[config.mk]
export PLATFORM = ihp-sg13g2
export DESIGN_NAME = instruction_writer
export DESIGN_NICKNAME = d
export VERILOG_FILES = /design/src/rtl/instruction_writer.sv
export SDC_FILE = /design/constraint.sdc
export NUM_CORES = 1
export LEC_CHECK = 0
export ABC_AREA = 1
export BUFFER_PORTS_ARGS = -buffer_cell sg13g2_buf_4
export CORE_AREA = 20 20 224 227
export DETAILED_ROUTE_END_ITERATION = 8
export DIE_AREA = 0 0 244 247
export GPL_ROUTABILITY_DRIVEN = 0
export GPL_TIMING_DRIVEN = 0
export PLACE_DENSITY = 0.61
export SYNTH_ARGS = -nofsm -noshare
export SYNTH_HDL_FRONTEND = slang
export SYNTH_SLANG_ARGS = --single-unit
[constraint.sdc]
create_clock -name clk -period 10.19 [get_ports clk]
set_clock_uncertainty 0.1 [all_clocks]
set_input_delay 2.038 -clock clk [delete_from_list [all_inputs] [get_ports clk]]
set_output_delay 2.038 -clock clk [all_outputs]
set_load 0.02 [all_outputs]
[src/rtl/instruction_writer.sv]
// instruction_writer: serialises a 48-bit instruction ({imm, ins}) into byte memory as six
// little-endian bytes at base..base+5, one byte per accepted memory cycle.
// Optional feature macro: INSW_AUTOINC_EN. When defined, a request without req_seek
// continues at the address following the previous instruction (next_base).
module instruction_writer #(
   parameter int unsigned AW = 64
) (
   input  logic          clk,
   input  logic          rst,
   input  logic          req_valid,
   output logic          req_ready,
   input  logic [AW-1:0] req_addr,
   input  logic [15:0]   req_ins,
   input  logic [31:0]   req_imm,
   input  logic          req_seek,
   output logic [AW-1:0] m_addr,
   output logic [7:0]    m_wdata,
   output logic          m_we,
   input  logic          m_ready,
   output logic          busy,
   output logic          done,
   output logic [31:0]   insn_count
);

   typedef enum logic {StIdle, StWrite} state_e;

   state_e        state;
   logic [2:0]    idx;
   logic [47:0]   hold;
   logic          last_beat;
   logic          accept;
   logic [AW-1:0] base_sel;

   // Byte i of the holding register, little-endian.
   function automatic logic [7:0] byte_at(input logic [47:0] w, input logic [2:0] i);
      logic [7:0] b;
      b = 8'h00;
      unique case (i)
         3'd0:    b = w[7:0];
         3'd1:    b = w[15:8];
         3'd2:    b = w[23:16];
         3'd3:    b = w[31:24];
         3'd4:    b = w[39:32];
         3'd5:    b = w[47:40];
         default: b = 8'h00;
      endcase
      return b;
   endfunction

   // Final byte is leaving this cycle; a new request may be taken without a bubble.
   assign last_beat = (state == StWrite) && (idx == 3'd5) && m_ready;
   assign req_ready = (state == StIdle) || last_beat;
   assign accept    = req_valid && req_ready;
   assign busy      = (state == StWrite);

`ifdef INSW_AUTOINC_EN
   logic [AW-1:0] next_base;

   // In the final-byte cycle next_base is not yet updated, so forward base+6 (= m_addr+1).
   always_comb begin
      base_sel = req_addr;
      if (!req_seek) begin
         base_sel = last_beat ? (m_addr + AW'(1)) : next_base;
      end
   end

   // Address following the most recently completed instruction.
   always_ff @(posedge clk or posedge rst) begin
      if (rst) begin
         next_base <= '0;
      end else if (last_beat) begin
         next_base <= m_addr + AW'(1);
      end
   end
`else
   logic unused_seek;
   assign unused_seek = req_seek;

   // Every request supplies its own base address.
   always_comb begin
      base_sel = req_addr;
   end
`endif

   // Control FSM with registered memory-side outputs and completion bookkeeping.
   always_ff @(posedge clk or posedge rst) begin
      if (rst) begin
         state      <= StIdle;
         idx        <= 3'd0;
         hold       <= '0;
         m_addr     <= '0;
         m_wdata    <= 8'h00;
         m_we       <= 1'b0;
         done       <= 1'b0;
         insn_count <= '0;
      end else begin
         done <= 1'b0;
         if (accept) begin
            state   <= StWrite;
            idx     <= 3'd0;
            hold    <= {req_imm, req_ins};
            m_addr  <= base_sel;
            m_wdata <= req_ins[7:0];
            m_we    <= 1'b1;
         end else if ((state == StWrite) && m_ready) begin
            if (idx == 3'd5) begin
               state <= StIdle;
               idx   <= 3'd0;
               m_we  <= 1'b0;
            end else begin
               idx     <= idx + 3'd1;
               m_addr  <= m_addr + AW'(1);
               m_wdata <= byte_at(hold, idx + 3'd1);
            end
         end
         if (last_beat) begin
            done       <= 1'b1;
            insn_count <= insn_count + 32'd1;
         end
      end
   end

   // A stalled byte must not change until memory takes it.
   a_stall_stable : assert property (@(posedge clk) disable iff (rst)
      (m_we && !m_ready) |=> ($stable(m_addr) && $stable(m_wdata) && m_we));

   // The byte index never leaves 0..5.
   a_idx_range : assert property (@(posedge clk) disable iff (rst) idx <= 3'd5);

endmodule
==> results of run 1 <==
metal layers:
layer   GRT usage (%)  part of all wire (%)
Metal2           21.7                    54
Metal3           13.7                    44
Metal4              0                   1.6
Metal5              0                     0
final timing paths:
path | from | endpoint | slack, ns | cells after the start
hold reg to reg | insn_count[31] | insn_count[31] | 0.19 | 1
hold / removal | insn_count[31] | insn_count[31] | 0.19 | 1
max in group asynchronous | rst | m_addr[33] | 7.19 | 6
setup reg to reg | m_addr[0] | m_addr[56] | 6.94 | 18
min in group asynchronous | rst | m_addr[52] | 2.14 | 4
setup / recovery | m_ready | req_ready | 5.41 | 6
kinds of logic after synthesis:
group | share of synthesized area [%]
AND/OR/NAND/NOR | 18.4
AO/OA/AOI/OAI | 11.9
flip-flops | 53.6
buffers and inverters | 6.00
XOR/XNOR | 5.06
multiplexers | 5.06
cells in the final DEF, fill, tap and decap left out, types with 4 or more instances in the layout:
cell type        instances
sg13g2_dfrbpq_1        157
sg13g2_nand3_1          57
sg13g2_xnor2_1          36
sg13g2_nor3_2            8
sg13g2_buf_1            95
sg13g2_nor3_1           21
sg13g2_mux2_1           40
sg13g2_buf_16           16
sg13g2_nor2b_1           7
sg13g2_inv_1           104
sg13g2_nand4_1          20
sg13g2_nor2_2            4
sg13g2_nand2b_1          4
sg13g2_nand2_1         123
sg13g2_o21ai_1          39
sg13g2_xor2_1           14
sg13g2_buf_8            34
sg13g2_nor2_1           57
sg13g2_nor4_1            4
sg13g2_buf_4           224
sg13g2_a22oi_1          73
sg13g2_a21o_1           10
sg13g2_a21oi_1          46
worst max-delay path: stages:
cell and delay [ns]:
sg13g2_buf_4 0.06, sg13g2_nand2_1 0.07, sg13g2_nor2_1 0.15, sg13g2_inv_1 0.12, sg13g2_nand2_1 0.08, sg13g2_buf_4 0.12
final cells by class:
type	count	share of cell area, %
timing repair buffer	284	18.8
multi-input combinational	571	29.6
clock buffer	49	7.70
clock inverter	3	0.0836
sequential	157	39.4
inverter	102	2.85
buffer	38	1.55
through the flow:
stage	std cells	cell area, um^2	power [W]	hold WS (ns)	util (%)
floorplan	868	14300	0.00160	0.192	-
global placement	1091	17600	0.00192	0.168	42.3
detailed placement	1152	18000	0.00193	0.185	43.4
CTS	1204	19500	0.00262	0.193	47.0
global route	1204	19500	0.00272	0.207	47.0
finish	1204	19500	0.00260	0.186	47.0
registers in the layout (all words and copies together) (netlist names):
signal and flops:
m_addr 64, hold 48, insn_count 32, m_wdata 8, idx 3, busy 1
done 1
report_power, final:
| group | internal, W | switching (W) |
|---|---|---|
| Combinational | 0.000306 | 0.000348 |
| Sequential | 0.00114 | 0.000124 |
| Clock | 0.000466 | 0.000215 |
| Total | 0.00191 | 0.000688 |
==> results.txt, run 1 <==
----------------------------------------------------
[Status]
  Run status ... complete, but fails checks
  Failing checks ... max-fanout violations

[STA]
  Fmax achieved ... 0.209 GHz
  Minimum clock period ... approximately 4.8 ns
  Hold Violations, Final ... 0
  Pins over their fanout limit ... 1
  Final period util ... 47.0%
  Setup repair after global routing missed its margin ... false
  Sum of negative setup slack ... 0 ns
  Actual slew at the worst max-slew pin ... approximately 0.65 ns
  Count of endpoints failing setup in the final report ... 0
  Worst-case headroom to the max-slew limit ... 74.1%
  Final WS setup ... 5.41 ns
  Number of slew-limit violations in the final report ... 0

[Logic synthesis]
  Net count after synthesis ... 985
  Post-synthesis instance total ... 868
  Commonest cells in the netlist ... sg13g2_dfrbpq_1, sg13g2_nand2_1, sg13g2_inv_1
  Top cells by area, synth ... sg13g2_dfrbpq_1, sg13g2_nand2_1, sg13g2_a22oi_1
  Sequential area share after synthesis ... between 50% and 60%
  Number of distinct standard cells referenced by the synthesized netlist ... 29
  Summed instance area of the synthesized netlist ... between 10000 and 15000 um^2
  Synth area leader ... sg13g2_dfrbpq_1
  Average cell area after synthesis ... 16.5 um^2
  Synth top area share ... 53.6%
  Cell with the most instances after synthesis ... sg13g2_dfrbpq_1
  Main flop type after synthesis ... sg13g2_dfrbpq_1
  Seq cells post-synth ... 157
  Syn. warnings ... 1

[Clock network]
  Clock tree from TritonCTS ... done
  Worst skew pair latency ... around 0.37 ns
  Largest buffer count on any clock path ... 3
  Quantity of hold-fixing buffers added after cts ... 0
  Setup bufs post-CTS ... 0
  Cts bufs inserted ... ~50
  Root buf cell ... sg13g2_buf_8
  Count of instances resized after the clock tree is built ... 0
  Clock transition at the register clock pins on the worst setup and hold paths after CTS ... approximately 0.020 ns
  Number of clock sinks ... 157
  Total number of H-tree levels ... 5

[Setup path]
  Setup Crit Path Kind ... input pin to primary output
  Type of element launching the critical path ... input pin
  Data arrival time of the worst path ... 2.65 ns
  Crit. End Element ... primary output
  Required time worst endpoint ... 8.05 ns
  Worst Path Max Fanout ... 4

[Drt]
  Number of nets with antenna violations after detailed routing ... 0
  Total via count after detailed routing ... 7080
  Vias/cell ... approximately 5.9
  Number of search-and-repair iterations in the first detailed-routing pass ... 4
  Total routed wire length on the Metal2 layer ... between 20000 and 25000 um
  Routed WL ... roughly 40000 um
  Post-route DRC ... 0
  Wire per inst ... 32.8 um
  Metal3 layer wire length in the routed design ... 17500 um
  Length of routed Metal4 wiring ... 624 um
  Detailed router's first-iteration violation count ... 260

[Worst hold path]
  Path class of the lowest-slack min-delay path ... register to register

[Floorplanning]
  Area inside the core boundary ... roughly 42000 um^2
  Horizontal die dimension ... 244 um
  Number of top-level design ports ... between 200 and 250
  Vert. Die Dim ... 247 um
  Die area ... 60300 um^2
  Well-Tap Cells ... 0
  Initial core utilization ... 34.5%
  Standard-cell rows ... 54

[Global route]
  Pin count of the biggest net entering global routing ... 17
  Global-route usage over all layers ... under 10%
  Antenna violations before repair ... 0
  Vias in the first global route ... 7477
  Wire length of the first global-routing pass ... 58200 um
  Total global routing overflow ... 0

[Placement]
  Half-perimeter wire length after placement ... between 30000 and 40000 um
  Post-placement worst setup slack ... roughly 5.4 ns
  Port-buffer cells ... 223

[Finish]
  Multi-input gate area in the final layout ... 5790 um^2
  Area occupied by registers ... 7690 um^2
  Layout cell share with drive strength beyond 1 ... 24.5%
  Antenna diode count ... 0
  Post-layout net count ... 1320
  Synth-to-Final Area Change ... 36.3%
  Number of filler cells placed in the layout ... between 2000 and 2500

[Power]
  Power density cells ... between 100 and 150 nW/um^2
  Static Leak ... roughly 1500 nW
  Worst supply voltage drop on vdd ... approximately 1700 uV

[Job]
  Number of maximum-capacitance violations ... 0

----------------------------------------------------
(Power assumes the default switching activity.)
==> run 2, diff against run 1 <==
--- a/config.mk
+++ b/config.mk
@@ -12,7 +12,7 @@
 export DIE_AREA = 0 0 244 247
 export GPL_ROUTABILITY_DRIVEN = 0
 export GPL_TIMING_DRIVEN = 0
-export PLACE_DENSITY = 0.61
+export PLACE_DENSITY = 0.64
 export SYNTH_ARGS = -nofsm -noshare
 export SYNTH_HDL_FRONTEND = slang
 export SYNTH_SLANG_ARGS = --single-unit
==> constraint.sdc (replaced) <==
create_clock -name clk -period 4.4 [get_ports clk]
set_clock_uncertainty 0.1 [all_clocks]
set_input_delay 0.88 -clock clk [delete_from_list [all_inputs] [get_ports clk]]
set_output_delay 0.88 -clock clk [all_outputs]
set_load 0.02 [all_outputs]
==> results.txt, run 2 (same netlist as run 1, synthesis figures left out) <==
----------------------------------------------------
[Setup path]
  Critical Path Source ... m_addr[0] (was m_ready)
  Critical-path cell with the highest stage delay ... sg13g2_nand4_1 (was sg13g2_nor2_1)
  Destination of the critical timing path ... m_addr[62] (was req_ready)
  Worst reg2reg path endpoint ... m_addr[62] (was m_addr[56])
  Count of cell instances traversed by the critical path ... 18 (was 6)
  Setup Crit Path Kind ... register to register (was input pin to primary output)
  Bufs and invs on worst path ... 1 (was 3)
  Data arrival time of the worst path ... 3.51 ns (was 2.65 ns)
  CP Cell Sequence ... nand2_2 > nor3_2 > nand4_1 > nor3_2 > nand4_1 > nor3_2 > nand4_1 > nor3_2 > nand4_1 > buf_4 > nor3_2 > nand4_1 > nor3_1 > nand3_1 > nand2_1 > nand3_1 > nand2_1 > nand2_1 (was buf_4 > nand2_1 > nor2_1 > inv_1 > nand2_1 > buf_4)
  Reg-to-Reg Start ... m_addr[0] (unchanged)
  Required time worst endpoint ... 4.55 ns (was 8.05 ns)
  Max stage delay on crit path ... 0.28 ns (was 0.15 ns)
  Type of element launching the critical path ... register (was input pin)
  Number of cell instances on the worst register-to-register path ... 18 (unchanged)
  Crit. End Element ... register (was primary output)
  Worst setup slack for register-to-register paths ... 1.04 ns (was 6.94 ns)
  Kind of cell with the highest combined delay on the critical path ... simple AND/OR/NAND/NOR gates (was buffers and inverters)
  Worst Path Max Fanout ... 6 (was 4)

[Worst hold path]
  Path class of the lowest-slack min-delay path ... register to register (unchanged)

[STA]
  Pins over their fanout limit ... 1 (unchanged)
  Hold Violations, Final ... 0 (unchanged)
  Final WS setup ... 1.04 ns (was 5.41 ns)
  Actual slew at the worst max-slew pin ... 0.678 ns (was 0.649 ns)
  Count of endpoints failing setup in the final report ... 0 (unchanged)
  Worst-case headroom to the max-slew limit ... 73.0% (was 74.1%)
  Setup repair after global routing missed its margin ... false (unchanged)
  Minimum clock period ... 3.36 ns
  Final period util ... 76.4%
  Fmax achieved ... 0.297 GHz
  Number of slew-limit violations in the final report ... 0 (unchanged)

[Floorplanning]
  Standard-cell rows ... 54 (unchanged)
  Horizontal die dimension ... 244 um (unchanged)
  Vert. Die Dim ... 247 um (unchanged)
  Area inside the core boundary ... 41500 um^2 (unchanged)
  Number of top-level design ports ... 225 (unchanged)
  Initial core utilization ... 34.5% (unchanged)
  Die area ... 60300 um^2 (unchanged)
  Well-Tap Cells ... 0 (unchanged)

[Global route]
  Antenna violations before repair ... 0 (unchanged)
  Total global routing overflow ... 0 (unchanged)
  Pin count of the biggest net entering global routing ... 17 (unchanged)
  Global-route usage over all layers ... 8.69% (was 8.68%)
  Wire length of the first global-routing pass ... 58700 um (was 58200 um)
  Vias in the first global route ... 7760 (was 7477)

[Clock network]
  Setup bufs post-CTS ... 0 (unchanged)
  Number of clock sinks ... 157 (unchanged)
  Quantity of hold-fixing buffers added after cts ... 0 (unchanged)
  Clock transition at the register clock pins on the worst setup and hold paths after CTS ... 0.03 ns (was 0.02 ns)
  Cts bufs inserted ... 49 (unchanged)
  Largest buffer count on any clock path ... 3 (unchanged)
  Root buf cell ... sg13g2_buf_8 (unchanged)
  Worst skew pair latency ... 0.37 ns (about the same)
  Clock tree from TritonCTS ... done (unchanged)
  Total number of H-tree levels ... 5 (unchanged)
  Count of instances resized after the clock tree is built ... 0 (unchanged)

[Finish]
  Synth-to-Final Area Change ... 36.3% (about the same)
  Commonest cells after routing, fill and taps aside ... sg13g2_buf_4, sg13g2_dfrbpq_1, sg13g2_nand2_1, sg13g2_inv_1, sg13g2_buf_1 (unchanged)
  Largest register FFs ... 64 (unchanged)
  Number of filler cells placed in the layout ... 2451 (was 2465)
  Post-layout net count ... 1321 (was 1320)
  Largest registers ... m_addr (64), hold (48), insn_count (32) (unchanged)
  Antenna diode count ... 0 (unchanged)
  Commonest non-fill, non-tap cell in the layout ... sg13g2_buf_4 (unchanged)
  Register with the most flip-flops ... m_addr (unchanged)
  Layout cell share with drive strength beyond 1 ... 24.5% (about the same)

[Status]
  Failing checks ... max-fanout violations (unchanged)
  Run status ... complete, but fails checks (unchanged)

[Drt]
  Number of nets with antenna violations after detailed routing ... 0 (unchanged)
  Total via count after detailed routing ... 7273 (was 7080)
  Post-route DRC ... 0 (unchanged)
  Wire per inst ... 32.8 um (about the same)
  Detailed router's first-iteration violation count ... 306 (was 260)
  Vias/cell ... 6.04 (was 5.88)
  Routed WL ... 39500 um (about the same)
  Number of search-and-repair iterations in the first detailed-routing pass ... 6 (was 4)

[Power]
  Total Power ... 0.00604 W (was 0.00260 W)
  Static Leak ... 1520 nW (was 1510 nW)
  Worst supply voltage drop on vdd ... 12200 uV (was 1730 uV)
  Power density cells ... 309 nW/um^2 (was 133 nW/um^2)

[Placement]
  Post-placement worst setup slack ... 1.05 ns (was 5.39 ns)
  Port-buffer cells ... 223 (unchanged)
  Half-perimeter wire length after placement ... 32100 um (about the same)

[Job]
  Number of maximum-capacitance violations ... 0 (unchanged)

----------------------------------------------------
==> run 2: layer usage <==
layer | vias to the layer above | GRT usage [%] | routed length [um]
Metal1 | 3750 | - | -
Metal2 | 3421 | 21.2 | 20700
Metal3 | 102 | 14.2 | 18100
Metal4 | 0 | 0 | 677
Metal5 | - | 0 | 0
==> run 2: cell type report <==
class                   count  area, um^2  area share (%)
plain buffers              38         303            1.55
clock inverters             3        16.3          0.0835
flip-flops and latches    157        7690            39.3
clock buffers              49        1500            7.69
multi-input cells         571        5790            29.6
repair buffers            285        3690            18.9
inverters                 102         557            2.85
==> run 2: through the flow <==
step / utilization [%] / cells / instance area [um^2] / hold slack (ns) / TNS (ns)
finish: 47.1 / 1205 / 19600 / 0.179 / 0
global route: 47.1 / 1205 / 19600 / 0.200 / 0
CTS: 47.1 / 1205 / 19600 / 0.182 / 0
detailed placement: 43.4 / 1153 / 18000 / 0.176 / 0
global placement: 42.3 / 1091 / 17600 / 0.170 / -110.23
floorplan: - / 868 / 14300 / 0.192 / 0
==> run 2: worst reg2reg max path: cells and delay by family, from the launching register on <==
kind | cells | stage delay, ns
buffers and inverters | 1 | 0.12
flip-flops | 1 | 0.22
AND/OR/NAND/NOR | 17 | 2.79
==> run 2: power by group <==
group / total [W] / switching, W / internal (W)
Sequential: 0.00293 / 0.000286 / 0.00264
Clock: 0.00159 / 0.000508 / 0.00108
Combinational: 0.00152 / 0.000811 / 0.000709
==> run 2: how the worst min path moves through the flow <==
stage                               from             end  depth (start not counted)
after floorplan                  hold[0]         hold[0]                          1
after global placement    insn_count[31]  insn_count[31]                          1
after detailed placement  insn_count[31]  insn_count[31]                          1
after CTS                 insn_count[31]  insn_count[31]                          1
after global routing      insn_count[31]  insn_count[31]                          1
final                     insn_count[31]  insn_count[31]                          1
==> run 3, diff against run 2 <==
==> constraint.sdc (replaced) <==
create_clock -name clk -period 2.8 [get_ports clk]
set_clock_uncertainty 0.1 [all_clocks]
set_input_delay 0.56 -clock clk [delete_from_list [all_inputs] [get_ports clk]]
set_output_delay 0.56 -clock clk [all_outputs]
set_load 0.02 [all_outputs]
==> results.txt, run 3 (same netlist as run 1, synthesis figures left out) <==
----------------------------------------------------
[Status]
  Run status ... complete, but fails checks (unchanged)
  Failing checks ... max-fanout violations, negative setup slack (was max-fanout violations)

[Power]
  Combinational cell fraction of total power ... 25.8% (was 25.2%)
  Worst supply voltage drop on vdd ... 8900 uV (was 12200 uV)
  Power density cells ... 467 nW/um^2 (was 309 nW/um^2)
  Clock group share of total power ... 26.0% (was 26.3%)
  Internal power component ... 0.00701 W (was 0.00443 W)
  Sequential Power Share ... 48.2% (was 48.5%)
  Static Leak ... 1470 nW (was 1520 nW)
  Total Power ... 0.00958 W (was 0.00604 W)
  Sw frac ... 26.7% (was 26.6%)
  Net load switching power ... 0.00256 W (was 0.00161 W)

[STA]
  Pins over their fanout limit ... 1 (unchanged)
  Hold Violations, Final ... 0 (unchanged)
  Final period util ... 100% (was 76.4%)
  Sum of negative setup slack ... -0.00859 ns (was 0 ns)
  Setup repair after global routing missed its margin ... true (was false)
  Number of slew-limit violations in the final report ... 0 (unchanged)
  Worst hold slack across all endpoints ... 0.179 ns (about the same)
  Minimum clock period ... 2.81 ns (was 3.36 ns)
  Final WS setup ... -0.00859 ns (was 1.04 ns)
  Count of endpoints failing setup in the final report ... 1 (was 0)
  Actual slew at the worst max-slew pin ... 0.652 ns (was 0.678 ns)
  Fmax achieved ... 0.356 GHz (was 0.297 GHz)
  Worst-case headroom to the max-slew limit ... 74.0% (was 73.0%)

[Drt]
  Total routed wire length on the Metal2 layer ... 22000 um (was 20700 um)
  Metal3 layer wire length in the routed design ... 18100 um (about the same)
  Total via count after detailed routing ... 7696 (was 7273)
  Length of routed Metal4 wiring ... 1330 um (was 677 um)
  Vias/cell ... 5.89 (was 6.04)
  Detailed router's first-iteration violation count ... 428 (was 306)
  Post-route DRC ... 0 (unchanged)
  Routed WL ... 41500 um (was 39500 um)
  Number of search-and-repair iterations in the first detailed-routing pass ... 4 (was 6)
  Wire per inst ... 31.7 um (was 32.8 um)
  Highest signal layer in the routed design ... Metal4 (unchanged)
  Number of nets with antenna violations after detailed routing ... 0 (unchanged)

[Placement]
  Post-DP Area ... 18000 um^2 (about the same)
  Half-perimeter wire length after placement ... 32000 um (was 32100 um)
  Port-buffer cells ... 223 (unchanged)
  Post-placement worst setup slack ... -0.638 ns (was 1.05 ns)

[Floorplanning]
  Die area ... 60300 um^2 (unchanged)
  Initial core utilization ... 34.5% (unchanged)
  Vert. Die Dim ... 247 um (unchanged)
  Standard-cell rows ... 54 (unchanged)
  Number of top-level design ports ... 225 (unchanged)
  Horizontal die dimension ... 244 um (unchanged)
  Area inside the core boundary ... 41500 um^2 (unchanged)
  Well-Tap Cells ... 0 (unchanged)

[Setup path]
  Worst Path Max Fanout ... 4 (was 6)
  CP dominant cell by count ... sg13g2_nor3_2
  Required time worst endpoint ... 2.95 ns (was 4.55 ns)
  CP Cell Sequence ... nand2_2 > nor3_2 > nand4_1 > buf_2 > nor3_2 > nand4_1 > nor3_2 > nand4_1 > buf_2 > nor3_2 > nand4_1 > buf_4 > nor3_2 > nand2_2 > inv_2 > nand3_1 > nor3_2 > nand3_1 > buf_1 > o21ai_1 > o21ai_1 (was nand2_2 > nor3_2 > nand4_1 > nor3_2 > nand4_1 > nor3_2 > nand4_1 > nor3_2 > nand4_1 > buf_4 > nor3_2 > nand4_1 > nor3_1 > nand3_1 > nand2_1 > nand3_1 > nand2_1 > nand2_1)
  Type of element launching the critical path ... register (unchanged)
  Crit. End Element ... register (unchanged)
  Data arrival time of the worst path ... 2.96 ns (was 3.51 ns)
  Kind of cell with the highest combined delay on the critical path ... simple AND/OR/NAND/NOR gates (unchanged)
  Setup Crit Path Kind ... register to register (unchanged)
  Critical-path cell with the highest stage delay ... sg13g2_dfrbpq_2 (was sg13g2_nand4_1)
  Bufs and invs on worst path ... 5 (was 1)
  Worst setup slack for register-to-register paths ... -0.009 ns (was 1.04 ns)
  Max stage delay on crit path ... 0.20 ns (was 0.28 ns)

[Finish]
  Post-route cell area ... 20500 um^2 (was 19600 um^2)
  Commonest cells after routing, fill and taps aside ... sg13g2_buf_4, sg13g2_buf_1, sg13g2_dfrbpq_1, sg13g2_nand2_1, sg13g2_inv_1 (was sg13g2_buf_4, sg13g2_dfrbpq_1, sg13g2_nand2_1, sg13g2_inv_1, sg13g2_buf_1)
  Post-layout net count ... 1423 (was 1321)
  Number of filler cells placed in the layout ... 2413 (was 2451)
  Commonest non-fill, non-tap cell in the layout ... sg13g2_buf_4 (unchanged)
  Largest register FFs ... 64 (unchanged)
  Antenna diode count ... 0 (unchanged)
  Synth-to-Final Area Change ... 42.9% (was 36.3%)
  Register with the most flip-flops ... m_addr (unchanged)
  Layout cell share with drive strength beyond 1 ... 26.7% (was 24.5%)
  Largest registers ... m_addr (64), hold (48), insn_count (32) (unchanged)

[Global route]
  Pin count of the biggest net entering global routing ... 17 (unchanged)
  Total global routing overflow ... 0 (unchanged)
  Global-route usage over all layers ... 9.02% (was 8.69%)
  Vias in the first global route ... 8053 (was 7760)
  Antenna violations before repair ... 0 (unchanged)
  Wire length of the first global-routing pass ... 61100 um (was 58700 um)

[Clock network]
  Cts bufs inserted ... 49 (unchanged)
  Largest buffer count on any clock path ... 3 (unchanged)
  Number of clock sinks ... 157 (unchanged)
  Quantity of hold-fixing buffers added after cts ... 0 (unchanged)
  Total number of H-tree levels ... 5 (unchanged)
  Clock transition at the register clock pins on the worst setup and hold paths after CTS ... 0.03 ns (about the same)
  Root buf cell ... sg13g2_buf_8 (unchanged)
  Worst skew pair latency ... 0.37 ns (about the same)
  Clock tree from TritonCTS ... done (unchanged)

[Job]
  Number of maximum-capacitance violations ... 0 (unchanged)

[Worst hold path]
  Path class of the lowest-slack min-delay path ... register to register (unchanged)

----------------------------------------------------
## run 3: metal layers
metal	GRT usage (%)	vias to the layer above
Metal1	-	3954
Metal3	14.2	174
Metal4	0.287	0
Metal5	0	-
Metal2	22.4	3568
## run 3: timing repair
item | CTS | global route
setup buffers | 101 | 25
endpoints found under the setup margin | 36 | 62
resized for setup | 8 | 41
pin swaps | 14 | 26
## run 3: worst reg2reg max path: cells and delay by family (launching register included)
| kind | cells | stage delay (ns) |
|---|---|---|
| and+or+nand+nor | 14 | 1.75 |
| buffers and inverters | 5 | 0.52 |
| DFF | 1 | 0.20 |
| AOI/OAI and AO/OA | 2 | 0.11 |
## run 3: final timing paths
check	startpoint	endpoint	cells after the start
setup / recovery	m_addr[0]	m_addr[59]	21
min in group asynchronous	rst	hold[26]	3
hold / removal	insn_count[31]	insn_count[31]	1
max in group asynchronous	rst	insn_count[23]	6
setup reg to reg	m_addr[0]	m_addr[59]	21
hold reg to reg	insn_count[31]	insn_count[31]	1
## run 3: power by group through the flow
stage	clock network [W]	logic, W	registers (W)
floorplan	0	0.00105	0.00476
global placement	0	0.00231	0.00463
detailed placement	0	0.00240	0.00463
CTS	0.00251	0.00246	0.00461
global route	0.00263	0.00270	0.00469
finish	0.00249	0.00247	0.00462
## run 3: cell type report
cell class	instances	area (um^2)	share of cell area, %
sequential	157	7700	37.6
multi-input combinational	571	5940	29.0
timing repair buffer	387	4460	21.7
clock buffer	49	1500	7.34
inverter	102	570	2.78
buffer	38	303	1.48
clock inverter	3	16.3	0.0797
## run 3: through the flow
stage / util [%] / cells
after detailed placement: 43.4 / 1152
after CTS: 48.9 / 1304
after global placement: 42.3 / 1091
after floorplan: - / 868
final: 49.3 / 1307
after global routing: 49.3 / 1307
